`src/rtl/mouse_pkg.sv`:
```
// Shared types and constants for the mouse click/gesture path.
// Coordinates are 12-bit; the screen is 800x600.
package mouse_pkg;

  localparam int COORD_W = 12;
  localparam int H_RES   = 800;
  localparam int V_RES   = 600;

  localparam logic [COORD_W-1:0] X_MAX = COORD_W'(H_RES - 1);
  localparam logic [COORD_W-1:0] Y_MAX = COORD_W'(V_RES - 1);

  typedef enum logic [2:0] {
    IDLE,
    PRESS1,
    WAIT2,
    PRESS2,
    DRAG
  } state_e;

  function automatic logic [COORD_W-1:0] clamp(input logic [COORD_W-1:0] v,
                                               input logic [COORD_W-1:0] lim);
    return (v > lim) ? lim : v;
  endfunction

  // One extra bit so the unsigned difference can never wrap.
  function automatic logic [COORD_W:0] abs_diff(input logic [COORD_W-1:0] a,
                                                input logic [COORD_W-1:0] b);
    return (a >= b) ? ({1'b0, a} - {1'b0, b}) : ({1'b0, b} - {1'b0, a});
  endfunction

endpackage

```
`src/rtl/mouse_debounce.sv`:
```
// Two-flop synchroniser plus stability counter for one button level.
// rise_o/fall_o flag the cycle in which btn_o is about to toggle.
module mouse_debounce #(
  parameter int CYCLES = 40000
) (
  input  logic clk40MHz,
  input  logic rst,
  input  logic level_i,
  output logic btn_o,
  output logic rise_o,
  output logic fall_o
);

  localparam int                CNT_W    = (CYCLES > 1) ? $clog2(CYCLES) : 1;
  localparam logic [CNT_W-1:0]  CNT_LAST = CNT_W'(CYCLES - 1);

  logic             sync1_q;
  logic             sync2_q;
  logic             btn_q;
  logic [CNT_W-1:0] cnt_q;
  logic             toggle;

  assign toggle = (sync2_q != btn_q) && (cnt_q == CNT_LAST);

  // NOTE: every register here uses <= so each flop samples the pre-edge value
  // of its neighbour; blocking assignments would collapse the synchroniser.
  always_ff @(posedge clk40MHz) begin
    if (rst) begin
      sync1_q <= 1'b0;
      sync2_q <= 1'b0;
      btn_q   <= 1'b0;
      cnt_q   <= '0;
    end else begin
      sync1_q <= level_i;
      sync2_q <= sync1_q;
      if (sync2_q == btn_q) begin
        cnt_q <= '0;
      end else if (toggle) begin
        cnt_q <= '0;
        btn_q <= ~btn_q;
      end else begin
        cnt_q <= cnt_q + 1'b1;
      end
    end
  end

  assign btn_o  = btn_q;
  assign rise_o = toggle & ~btn_q;
  assign fall_o = toggle &  btn_q;

endmodule

```
`src/rtl/mouse_click_ctl.sv`:
```
// Cursor clamp and left-button gesture classifier (click, double click, drag)
// in the clk40MHz domain; all outputs are registered.
module mouse_click_ctl
  import mouse_pkg::*;
#(
  parameter int DEBOUNCE_CYCLES = 40000,
  parameter int DBL_WINDOW      = 16000000,
  parameter int DRAG_THRESH     = 4
) (
  input  logic               clk40MHz,
  input  logic               rst,
  input  logic               left,
  input  logic [COORD_W-1:0] x_in,
  input  logic [COORD_W-1:0] y_in,
  output logic [COORD_W-1:0] x_out,
  output logic [COORD_W-1:0] y_out,
  output logic               btn,
  output logic               click,
  output logic               dbl_click,
  output logic               drag_active,
  output logic               drag_done,
  output logic [COORD_W-1:0] press_x,
  output logic [COORD_W-1:0] press_y
);

  localparam int                WIN_W    = (DBL_WINDOW > 1) ? $clog2(DBL_WINDOW) : 1;
  localparam logic [WIN_W-1:0]  WIN_LAST = WIN_W'(DBL_WINDOW - 1);
  localparam int                DW       = COORD_W + 1;
  localparam logic [DW-1:0]     THRESH   = DW'(DRAG_THRESH);

  logic               btn_rise;
  logic               btn_fall;
  logic [COORD_W-1:0] x_raw_q, y_raw_q;
  logic [COORD_W-1:0] x_cap_q, y_cap_q;
  logic [COORD_W-1:0] x_out_q, y_out_q;
  logic [COORD_W-1:0] press_x_q, press_y_q;
  logic [WIN_W-1:0]   win_q;
  state_e             state_q;
  logic               click_q, dbl_q, drag_q, done_q;
  logic               moved;

  mouse_debounce #(
    .CYCLES(DEBOUNCE_CYCLES)
  ) u_debounce (
    .clk40MHz(clk40MHz),
    .rst     (rst),
    .level_i (left),
    .btn_o   (btn),
    .rise_o  (btn_rise),
    .fall_o  (btn_fall)
  );

  // A coordinate is accepted only after it reads the same on two samples,
  // which rejects words caught mid-update from the other clock domain.
  always_ff @(posedge clk40MHz) begin
    if (rst) begin
      x_raw_q <= '0;
      y_raw_q <= '0;
      x_cap_q <= '0;
      y_cap_q <= '0;
      x_out_q <= '0;
      y_out_q <= '0;
    end else begin
      x_raw_q <= x_in;
      y_raw_q <= y_in;
      if (x_in == x_raw_q) x_cap_q <= x_in;
      if (y_in == y_raw_q) y_cap_q <= y_in;
      x_out_q <= clamp(x_cap_q, X_MAX);
      y_out_q <= clamp(y_cap_q, Y_MAX);
    end
  end

  assign moved = (abs_diff(x_out_q, press_x_q) > THRESH) ||
                 (abs_diff(y_out_q, press_y_q) > THRESH);

  always_ff @(posedge clk40MHz) begin
    if (rst) begin
      state_q   <= IDLE;
      press_x_q <= '0;
      press_y_q <= '0;
      win_q     <= '0;
      click_q   <= 1'b0;
      dbl_q     <= 1'b0;
      drag_q    <= 1'b0;
      done_q    <= 1'b0;
    end else begin
      click_q <= 1'b0;
      dbl_q   <= 1'b0;
      done_q  <= 1'b0;
      case (state_q)
        IDLE: begin
          if (btn_rise) begin
            press_x_q <= x_out_q;
            press_y_q <= y_out_q;
            state_q   <= PRESS1;
          end
        end
        PRESS1: begin
          if (moved) begin
            drag_q  <= 1'b1;
            state_q <= DRAG;
          end else if (btn_fall) begin
            click_q <= 1'b1;
            win_q   <= '0;
            state_q <= WAIT2;
          end
        end
        WAIT2: begin
          win_q <= win_q + 1'b1;
          if (btn_rise)              state_q <= PRESS2;
          else if (win_q == WIN_LAST) state_q <= IDLE;
        end
        PRESS2: begin
          if (moved) begin
            drag_q  <= 1'b1;
            state_q <= DRAG;
          end else if (btn_fall) begin
            dbl_q   <= 1'b1;
            state_q <= IDLE;
          end
        end
        DRAG: begin
          if (btn_fall) begin
            drag_q  <= 1'b0;
            done_q  <= 1'b1;
            state_q <= IDLE;
          end
        end
        default: state_q <= IDLE;
      endcase
    end
  end

  assign x_out       = x_out_q;
  assign y_out       = y_out_q;
  assign press_x     = press_x_q;
  assign press_y     = press_y_q;
  assign click       = click_q;
  assign dbl_click   = dbl_q;
  assign drag_active = drag_q;
  assign drag_done   = done_q;

endmodule

```
`config.mk`:
```
export PLATFORM = asap7
export DESIGN_NAME = mouse_click_ctl
export DESIGN_NICKNAME = d
export VERILOG_FILES = /design/src/rtl/mouse_pkg.sv /design/src/rtl/mouse_debounce.sv /design/src/rtl/mouse_click_ctl.sv
export SDC_FILE = /design/constraint.sdc
export NUM_CORES = 1
export LEC_CHECK = 0
export ABC_AREA = 0
export CAP_MARGIN = 20
export CORE_MARGIN = 1.2
export CORE_UTILIZATION = 60
export CORNER = BC
export DETAILED_ROUTE_END_ITERATION = 6
export DONT_BUFFER_PORTS = 1
export PLACE_DENSITY = 0.88
export SETUP_SLACK_MARGIN = 40.0
export SLEW_MARGIN = 20
export SYNTH_ARGS = -nofsm -noshare
export SYNTH_HDL_FRONTEND = slang
export SYNTH_SLANG_ARGS = --single-unit
```
`constraint.sdc`:
```
# times in ps, capacitances in fF
create_clock -name clk40MHz -period 1070 [get_ports clk40MHz]
set_input_delay 267.5 -clock clk40MHz [delete_from_list [all_inputs] [get_ports clk40MHz]]
set_output_delay 267.5 -clock clk40MHz [all_outputs]
set_load 2 [all_outputs]
```
==> out/summary.txt, run 1 <==
outcome - completed
startpoint class of the critical path - register
HP Class - register to register
post-CTS setup buffer count - 0
M3 wire len - 1030 microns
CP peak stage delay - 59 ps
Ports - 80
max-cap violations - 0
Final nets - 911
Hold Vio Cnt, Final - 0
commonest non-fill, non-tap cell in the layout - DFFHQNx1
WL M2 - 743 microns
Mean Syn Cell Area - 0.134 sq um
DRC - 0
GRT overflow - 0
Cell Chain, Critical Path - INVx2, AND2x2, OR4x1, NOR3x1, AOI221x1, OR2x2, AO32x1, OR5x1, OR4x1, OR2x6, OAI21x1, AOI211x1
CP max stage cell - OAI21x1
Area Overhead vs Synth - 4.99%
CORE AREA - 199 sq um
Pre-antenna DRT Iters - 4
CP required - 1126 ps
Yosys top cell area share - 35.1%
vias per cell - 7.74
Synth area leaders - DFFHQNx1 35%, NAND2x1 8.5%, OA211x2 6.0%
most frequent cells in the layout - 146 x DFFHQNx1, 118 x NAND2x1, 64 x INVx1, 62 x OA211x2, 60 x AND2x2
hpwl dp - 1570 microns
Max Fclk - 2240 MHz
fillers - 989
clock buffer count from CTS - 17
vias in the first global route - 7163
RSZ-0062 raised after global routing - false
non-filler cells in the finished layout - 1001
starting density of the core - 61.0%
relative slew slack - 43.3%
Clock Tree Root - BUFx4
YS warnings - 1
Crit. End Element - register
Setup WS pre-CTS - 580 ps
chip height - 16.6 microns
number of buffers and inverters on the critical path - 1
Most used DFF post-synth - DFFHQNx1
Final ANT Viol Nets - 0
static leakage - 0.0875 uW
Mapped Cells - 902
GPL Wtd Cong - 0.567
Clk Latency, worst-skew pair - 63 ps
row count - 52
Worst Path Arrival - 502 ps
clk sinks - 146
routed wl M4 - 191 microns
die width - 16.6 microns
register bit total from synthesis - 146
IO Port Bufs - 0
drt total wl - 2070 microns
max-slew violations - 0
iteration-0 DRC count of the detailed router - 246
pin count of the biggest net entering global routing - 49
Clock Skew - 5.65 ps
Final Critical Period - 447 ps
first-pass GRT wire length - 3360 microns
n_diodes - 0
DR vias - 7749
power density cells - 3640 nW/um^2
register area share after synthesis - 35.1%
Post-synth ARST share - 0%
DP Cell Count - 969
final core occ - 64.0%
mapped cell area - 121 sq um
most frequent CP cell - OR4x1
H-tree depth - 4
fraction of layout cells with a size suffix above 1 - 34.1%
Final setup viols - 0
worst setup path class - register to register
worst-margin pin slew - 182 ps
CTS Hold Bufs - 0
Peak VDD IR - 1.35 mV
total track usage - 9.11%
setup TNS - 0 ps
critical-path maximum fanout - 18
Crit path max-delay family - simple AND/OR/NAND/NOR gates
PostCTS Resize Cnt - 0
Unique masters post-synth - 45
clock slew at the register clock pins of the worst setup and hold paths - 13 ps
top cell type by total area after synthesis - DFFHQNx1
Setup WS post-layout - 623 ps
maximum clock path buffer count - 2
TritonCTS clock tree - done
die area - 276 sq um
Avg WL per Cell - 2.07 microns
fin crit share - 41.7%
## through the flow
step | total power, uW | hold WS [ps] | instance area (sq um)
final | 463 | 32.9 | 127
after global routing | 473 | 33.4 | 127
after CTS | 466 | 33.5 | 127
after detailed placement | 235 | 33.2 | 121
after global placement | 235 | 32.9 | 121
after floorplan | 236 | 32.8 | 121
## Yosys cell counts, types with 14 or more instances
cell	number
OA21x2	28
MAJx2	16
DFFHQNx1	146
BUFx2	31
OAI21x1	20
NOR2x1	21
OR4x1	16
OA211x2	62
OR2x2	19
AND3x1	39
AO21x1	26
OR3x1	28
NAND2x1	118
AOI21x1	31
XNOR2x2	45
AND2x2	60
AOI211x1	14
INVx1	64
## per-layer routing
metal  global-route usage (%)  part of all wire, %
M2                       19.7                   36
M3                       18.3                   50
M4                       2.97                  9.2
M5                       3.54                  5.0
M6                          0                    0
M7                          0                    0
## logic make-up (layout without fill, tap and decap cells)
group                    count (synthesis)  after routing  synth area share, %
AO/OA/AOI/OAI                          237            237                 24.8
XOR/XNOR                                59             59                 7.86
adder cells (fa/ha/maj)                 16             16                 1.73
buffers and inverters                  117            109                 5.66
flip-flops                             146            146                 35.1
other                                    1              4               0.0361
AND/OR/NAND/NOR                        326            326                 24.8
## path summary, 6_finish.rpt
kind | end | startpoint | cells past startpoint | slack, ps
min | u_debounce.sync2_q | u_debounce.sync1_q | 1 | 33
max | win_q[7] | x_out[9] | 12 | 623
max reg2reg | win_q[7] | x_out[9] | 12 | 623
min reg2reg | u_debounce.sync2_q | u_debounce.sync1_q | 1 | 33
## state kept, by name (all words and copies together), names as in the netlist
register,cells
x_raw_q,12
drag_done,1
x_cap_q,12
u_debounce.sync2_q,1
state_q,3
y_cap_q,12
x_out,12
press_y,12
drag_active,1
dbl_click,1
u_debounce.sync1_q,1
u_debounce.btn_o,1
y_out,12
u_debounce.cnt_q,16
press_x,12
y_raw_q,12
win_q,24
click,1
## cell type report
cell class | count | area [sq um] | area share [%]
inverters | 75 | 3.46 | 2.72
clock buffers | 29 | 5.86 | 4.61
tie cells | 4 | 0.175 | 0.138
multi-input cells | 638 | 71.7 | 56.4
clock inverters | 3 | 0.248 | 0.195
repair buffers | 2 | 0.175 | 0.138
well taps | 104 | 3.03 | 2.38
flip-flops and latches | 146 | 42.6 | 33.5
## power breakdown
group	internal (uW)	total, uW	switching (uW)
combinational	11.2	19.9	8.65
clock	154	234	80.5
sequential	207	209	1.53
total	373	463	90.7
(Power assumes the default switching activity.)
==> inputs of run 2 (changes only) <==
==> constraint.sdc (replaced) <==
# times in ps, capacitances in fF
create_clock -name clk40MHz -period 420 [get_ports clk40MHz]
set_input_delay 105 -clock clk40MHz [delete_from_list [all_inputs] [get_ports clk40MHz]]
set_output_delay 105 -clock clk40MHz [all_outputs]
set_load 2 [all_outputs]
==> out/summary.txt, run 2 (synthesis gave the netlist of run 1 again) <==
GPL Wtd Cong - 0.585 (+3.2%)
CTS Hold Bufs - 0 (unchanged)
Final setup viols - 0 (unchanged)
TritonCTS clock tree - done
die width - 16.6 microns (unchanged)
CORE AREA - 199 sq um (unchanged)
largest register by flop count - win_q
RSZ-0062 raised after global routing - true
Reg2Reg Depth - 13 (+1)
fraction of layout cells with a size suffix above 1 - 38.8% (+4.6 points)
CP required - 477 ps (-649 ps)
Worst Hold Slack - 33.3 ps (+0.332 ps)
Hold Path Stages - 1 (unchanged)
Area Overhead vs Synth - 8.56%
IO Port Bufs - 0 (unchanged)
DRC - 0 (unchanged)
M3 wire len - 1080 microns (+5.0%)
H-tree depth - 4 (unchanged)
static leakage - 0.0939 uW (+7.3%)
Peak VDD IR - 3.30 mV (+140%)
CP peak stage delay - 48 ps (-11 ps)
outcome - completed
startpoint class of the critical path - register
number of buffers and inverters on the critical path - 1 (unchanged)
Avg WL per Cell - 2.10 microns (+1.7%)
n_diodes - 0 (unchanged)
first-pass GRT wire length - 3500 microns (+4.1%)
drt total wl - 2180 microns (+5.5%)
setup TNS - 0 ps (unchanged)
worst setup path class - register to register
total track usage - 9.49% (+0.37 points)
total number of cells along the worst setup path - 13 (+1)
starting density of the core - 61.0% (unchanged)
Hold Vio Cnt, Final - 0 (unchanged)
clock slew at the register clock pins of the worst setup and hold paths - 13 ps (about the same)
Crit. End Element - register
Crit path max-delay family - simple AND/OR/NAND/NOR gates
vias per cell - 7.84 (+1.3%)
clock buffer count from CTS - 17 (unchanged)
pin count of the biggest net entering global routing - 84 (+71%)
fillers - 900 (-9.0%)
max-cap violations - 0 (unchanged)
vias in the first global route - 7237 (+1.0%)
critical-path maximum fanout - 6 (-12)
Clock Tree Root - BUFx4
Largest register FFs - 24 (unchanged)
CP max stage cell - DFFHQNx1
DR vias - 8143 (+5.1%)
clk sinks - 146 (unchanged)
routed wl M4 - 218 microns (+14%)
GRT overflow - 0 (unchanged)
Ports - 80 (unchanged)
relative slew slack - 54.4% (+11 points)
Worst Path Arrival - 440 ps (-62 ps)
fin crit share - 91.1% (+49 points)
power density cells - 9340 nW/um^2 (+160%)
hpwl dp - 1590 microns (+1.0%)
chip height - 16.6 microns (unchanged)
worst-margin pin slew - 146 ps (-35.7 ps)
maximum clock path buffer count - 2 (unchanged)
iteration-0 DRC count of the detailed router - 193 (-22%)
Pre-antenna DRT Iters - 6 (+2)
Final Critical Period - 383 ps (-63.8 ps)
Max Fclk - 2610 MHz (+17%)
Final ANT Viol Nets - 0 (unchanged)
Cell Chain, Critical Path - XNOR2x2, AND2x4, AO32x1, AO22x2, AO21x2, BUFx4f, AND3x1, OR4x1, OR5x1, OR3x2, OR4x2, OA211x2, OA21x2
die area - 276 sq um (unchanged)
Clock Skew - 7.95 ps (+2.31 ps)
WL M2 - 763 microns (+2.7%)
max-slew violations - 0 (unchanged)
biggest regs - win_q: 24 flops, u_debounce.cnt_q: 16 flops
Final nets - 948 (+4.1%)
commonest non-fill, non-tap cell in the layout - DFFHQNx1
row count - 52 (unchanged)
most frequent cells in the layout - 134 x DFFHQNx1, 116 x NAND2x1, 63 x INVx1, 62 x OA211x2, 60 x AND2x2
Clk Latency, worst-skew pair - 66 ps (+3 ps)
HP Class - register to register
[run 2: changes by cell type in the layout (fill, tap and decap cells not counted), sizes merged]
cell,previous run,this run
AO221,7,8
BUF,31,65
INV,78,80
[run 2: path summary, 6_finish.rpt]
kind | from | endpoint | slack, ps
min reg2reg | u_debounce.sync1_q | u_debounce.sync2_q | 33
min | u_debounce.sync1_q | u_debounce.sync2_q | 33
max | y_out[8] | win_q[17] | 37
max reg2reg | y_out[8] | win_q[17] | 37
[run 2: power by group]
part | total (uW) | leakage [uW] | switching (uW) | internal [uW]
clock network | 642 | 0.00631 | 220 | 422
logic | 54.6 | 0.0631 | 23.3 | 31.2
registers | 532 | 0.0244 | 3.45 | 528
total | 1230 | 0.0939 | 247 | 982
[run 2: routing by layer]
layer	track usage, %	share of wire [%]
M7	0	0
M6	0	0
M5	3.42	5.4
M4	3.25	10
M3	19.1	50
M2	20.5	35
[run 2: per-stage QoR]
stage	setup WS, ps	total power (uW)	instance area (sq um)	cells	util (%)
2_1_floorplan	42.3	600	121	905	-
5_1_grt	35.4	1250	132	1038	66.2
3_5_place_dp	18.8	599	122	984	61.6
4_1_cts	38.8	1230	130	1024	65.4
6_report	37.3	1230	132	1038	66.2
3_3_place_gp	25.5	598	122	984	61.6
[run 2: area by class of cell]
cell class / count / area, sq um / share of cell area [%]
multi-input combinational: 639 / 72.0 / 54.8
inverter: 75 / 3.47 / 2.64
tie: 4 / 0.175 / 0.133
timing repair buffer: 38 / 3.47 / 2.64
sequential: 146 / 42.7 / 32.5
clock inverter: 5 / 0.481 / 0.366
clock buffer: 27 / 6.12 / 4.66
tap: 104 / 3.03 / 2.31
[run 2: what timing repair did]
item | in CTS | in global routing
setup buffers | 8 | 13
pin swaps | 3 | 12
resized for setup | 4 | 19
cloned | 0 | 1
setup endpoints to repair | 21 | 20
==> inputs of run 3 (changes only) <==
--- a/config.mk
+++ b/config.mk
@@ -12,7 +12,8 @@
 export CORNER = BC
 export DETAILED_ROUTE_END_ITERATION = 6
 export DONT_BUFFER_PORTS = 1
-export PLACE_DENSITY = 0.88
+export GPL_ROUTABILITY_DRIVEN = 0
+export PLACE_DENSITY = 0.78
 export SETUP_SLACK_MARGIN = 40.0
 export SLEW_MARGIN = 20
 export SYNTH_ARGS = -nofsm -noshare
==> out/summary.txt, run 3 (synthesis gave the netlist of run 1 again) <==
outcome - completed
H-tree depth - 4 (unchanged)
Clk Latency, worst-skew pair - 67 ps (about the same)
Final ANT Viol Nets - 0 (unchanged)
Clock Skew - 8.75 ps (+0.797 ps)
row count - 52 (unchanged)
Area Overhead vs Synth - 7.79%
Ports - 80 (unchanged)
n_diodes - 0 (unchanged)
vias in the first global route - 7406 (+2.3%)
first-pass GRT wire length - 3520 microns (+0.49%)
clock slew at the register clock pins of the worst setup and hold paths - 13 ps (about the same)
largest register by flop count - win_q
Max Fclk - 2660 MHz (+1.8%)
Final Critical Period - 376 ps (-6.67 ps)
number of buffers and inverters on the critical path - 1 (unchanged)
Crit path max-delay family - simple AND/OR/NAND/NOR gates
iteration-0 DRC count of the detailed router - 240 (+24%)
Net Switching - 271 uW (+10%)
IO Port Bufs - 0 (unchanged)
total track usage - 9.45% (-0.037 points)
relative slew slack - 52.4% (-2.0 points)
CTS Hold Bufs - 0 (unchanged)
pin count of the biggest net entering global routing - 43 (-49%)
fin crit share - 89.5% (-1.6 points)
sequential share of power - 45.3% (+2.0 points)
hpwl dp - 1650 microns (+3.6%)
HP Class - register to register
final core occ - 65.7% (-0.47 points)
max-slew violations - 0 (unchanged)
GRT overflow - 0 (unchanged)
CORE AREA - 199 sq um (unchanged)
Clock Tree Root - BUFx4
commonest non-fill, non-tap cell in the layout - DFFHQNx1
static leakage - 0.0919 uW (-2.1%)
power density cells - 8990 nW/um^2 (-3.8%)
critical-path maximum fanout - 10 (+4)
Avg WL per Cell - 2.13 microns (+1.4%)
Final nets - 937 (-1.2%)
Clk pwr share - 50.1% (-2.2 points)
Worst Path Arrival - 435 ps (-4 ps)
Final setup viols - 0 (unchanged)
die width - 16.6 microns (unchanged)
Crit. End Element - register
CP required - 479 ps (+3 ps)
Comb pwr share - 4.6% (+0.2 points)
cell-internal power - 902 uW (-8.1%)
setup TNS - 0 ps (unchanged)
top sig layer - M5
biggest regs - win_q: 24 flops, u_debounce.cnt_q: 16 flops
Largest register FFs - 24 (unchanged)
CP max stage cell - DFFHQNx1
clock buffer count from CTS - 17 (unchanged)
fraction of layout cells with a size suffix above 1 - 37.7% (-1.1 points)
DRC - 0 (unchanged)
Cell Chain, Critical Path - XNOR2x2, AND2x4, AO32x1, AO22x2, AO21x2, BUFx4f, AND3x1, OR4x1, OR5x1, OR3x2, OR4x2, OA211x2, OA21x2
maximum clock path buffer count - 2 (unchanged)
TritonCTS clock tree - done
worst-margin pin slew - 152 ps (+6.43 ps)
starting density of the core - 61.0% (unchanged)
startpoint class of the critical path - register
vias per cell - 7.83 (-0.16%)
Pre-antenna DRT Iters - 4 (-2)
RSZ-0062 raised after global routing - true
M3 wire len - 1130 microns (+4.8%)
worst setup path class - register to register
Hold Vio Cnt, Final - 0 (unchanged)
CP peak stage delay - 44 ps (-4 ps)
Peak VDD IR - 3.88 mV (+17%)
routed wl M4 - 174 microns (-20%)
most frequent cells in the layout - 138 x DFFHQNx1, 116 x NAND2x1, 63 x INVx1, 62 x OA211x2, 60 x AND2x2
Switching Share - 23.1% (+3.0 points)
DR vias - 8044 (-1.2%)
chip height - 16.6 microns (unchanged)
drt total wl - 2190 microns (+0.37%)
max-cap violations - 0 (unchanged)
WL M2 - 776 microns (+1.7%)
clk sinks - 146 (unchanged)
die area - 276 sq um (unchanged)
-- run 3: path summary, 6_finish.rpt --
path         slack, ps  depth (start not counted)                 end                from
max                 44                         13           win_q[17]            y_out[7]
min                 33                          1  u_debounce.sync2_q  u_debounce.sync1_q
max reg2reg         44                         13           win_q[17]            y_out[7]
min reg2reg         33                          1  u_debounce.sync2_q  u_debounce.sync1_q
-- run 3: cell type report --
| type | instances | area [sq um] |
|---|---|---|
| Clock buffer | 21 | 4.71 |
| Fill cell | 970 | 68.0 |
| Clock inverter | 11 | 1.87 |
| Sequential cell | 146 | 42.7 |
| Tap cell | 104 | 3.03 |
| Inverter | 75 | 3.47 |
| Timing Repair Buffer | 28 | 2.77 |
| Tie cell | 4 | 0.175 |
| Multi-Input combinational cell | 638 | 71.9 |
-- run 3: power groups by stage --
stage | registers, uW | logic (uW) | clock network (uW)
2_1_floorplan | 548 | 52.7 | 0
6_report | 532 | 53.9 | 588
4_1_cts | 532 | 51.5 | 592
3_5_place_dp | 548 | 50.7 | 0
5_1_grt | 532 | 55.6 | 608
3_3_place_gp | 548 | 50.2 | 0
-- run 3: metal layers --
metal / up-vias / track usage (%)
M1: 3157 / -
M2: 4363 / 19.4
M3: 426 / 20.2
M4: 98 / 2.90
M5: 0 / 3.29
M6: 0 / 0
M7: - / 0
-- run 3: what timing repair did --
item / in CTS / in global routing
setup buffers: 7 / 9
endpoints found under the setup margin: 22 / 23
resized for setup: 7 / 10
pin swaps: 4 / 7
-- run 3: through the flow --
stage | instance area, sq um | power [uW] | hold WS (ps) | setup WS [ps] | instances
after global placement | 122 | 598 | 32.8 | 23.5 | 979
after CTS | 129 | 1180 | 33.0 | 40.8 | 1018
final | 131 | 1170 | 32.9 | 43.9 | 1027
after floorplan | 121 | 600 | 32.8 | 42.3 | 905
after global routing | 131 | 1200 | 34.2 | 38.6 | 1027
after detailed placement | 122 | 599 | 32.8 | 13.6 | 979
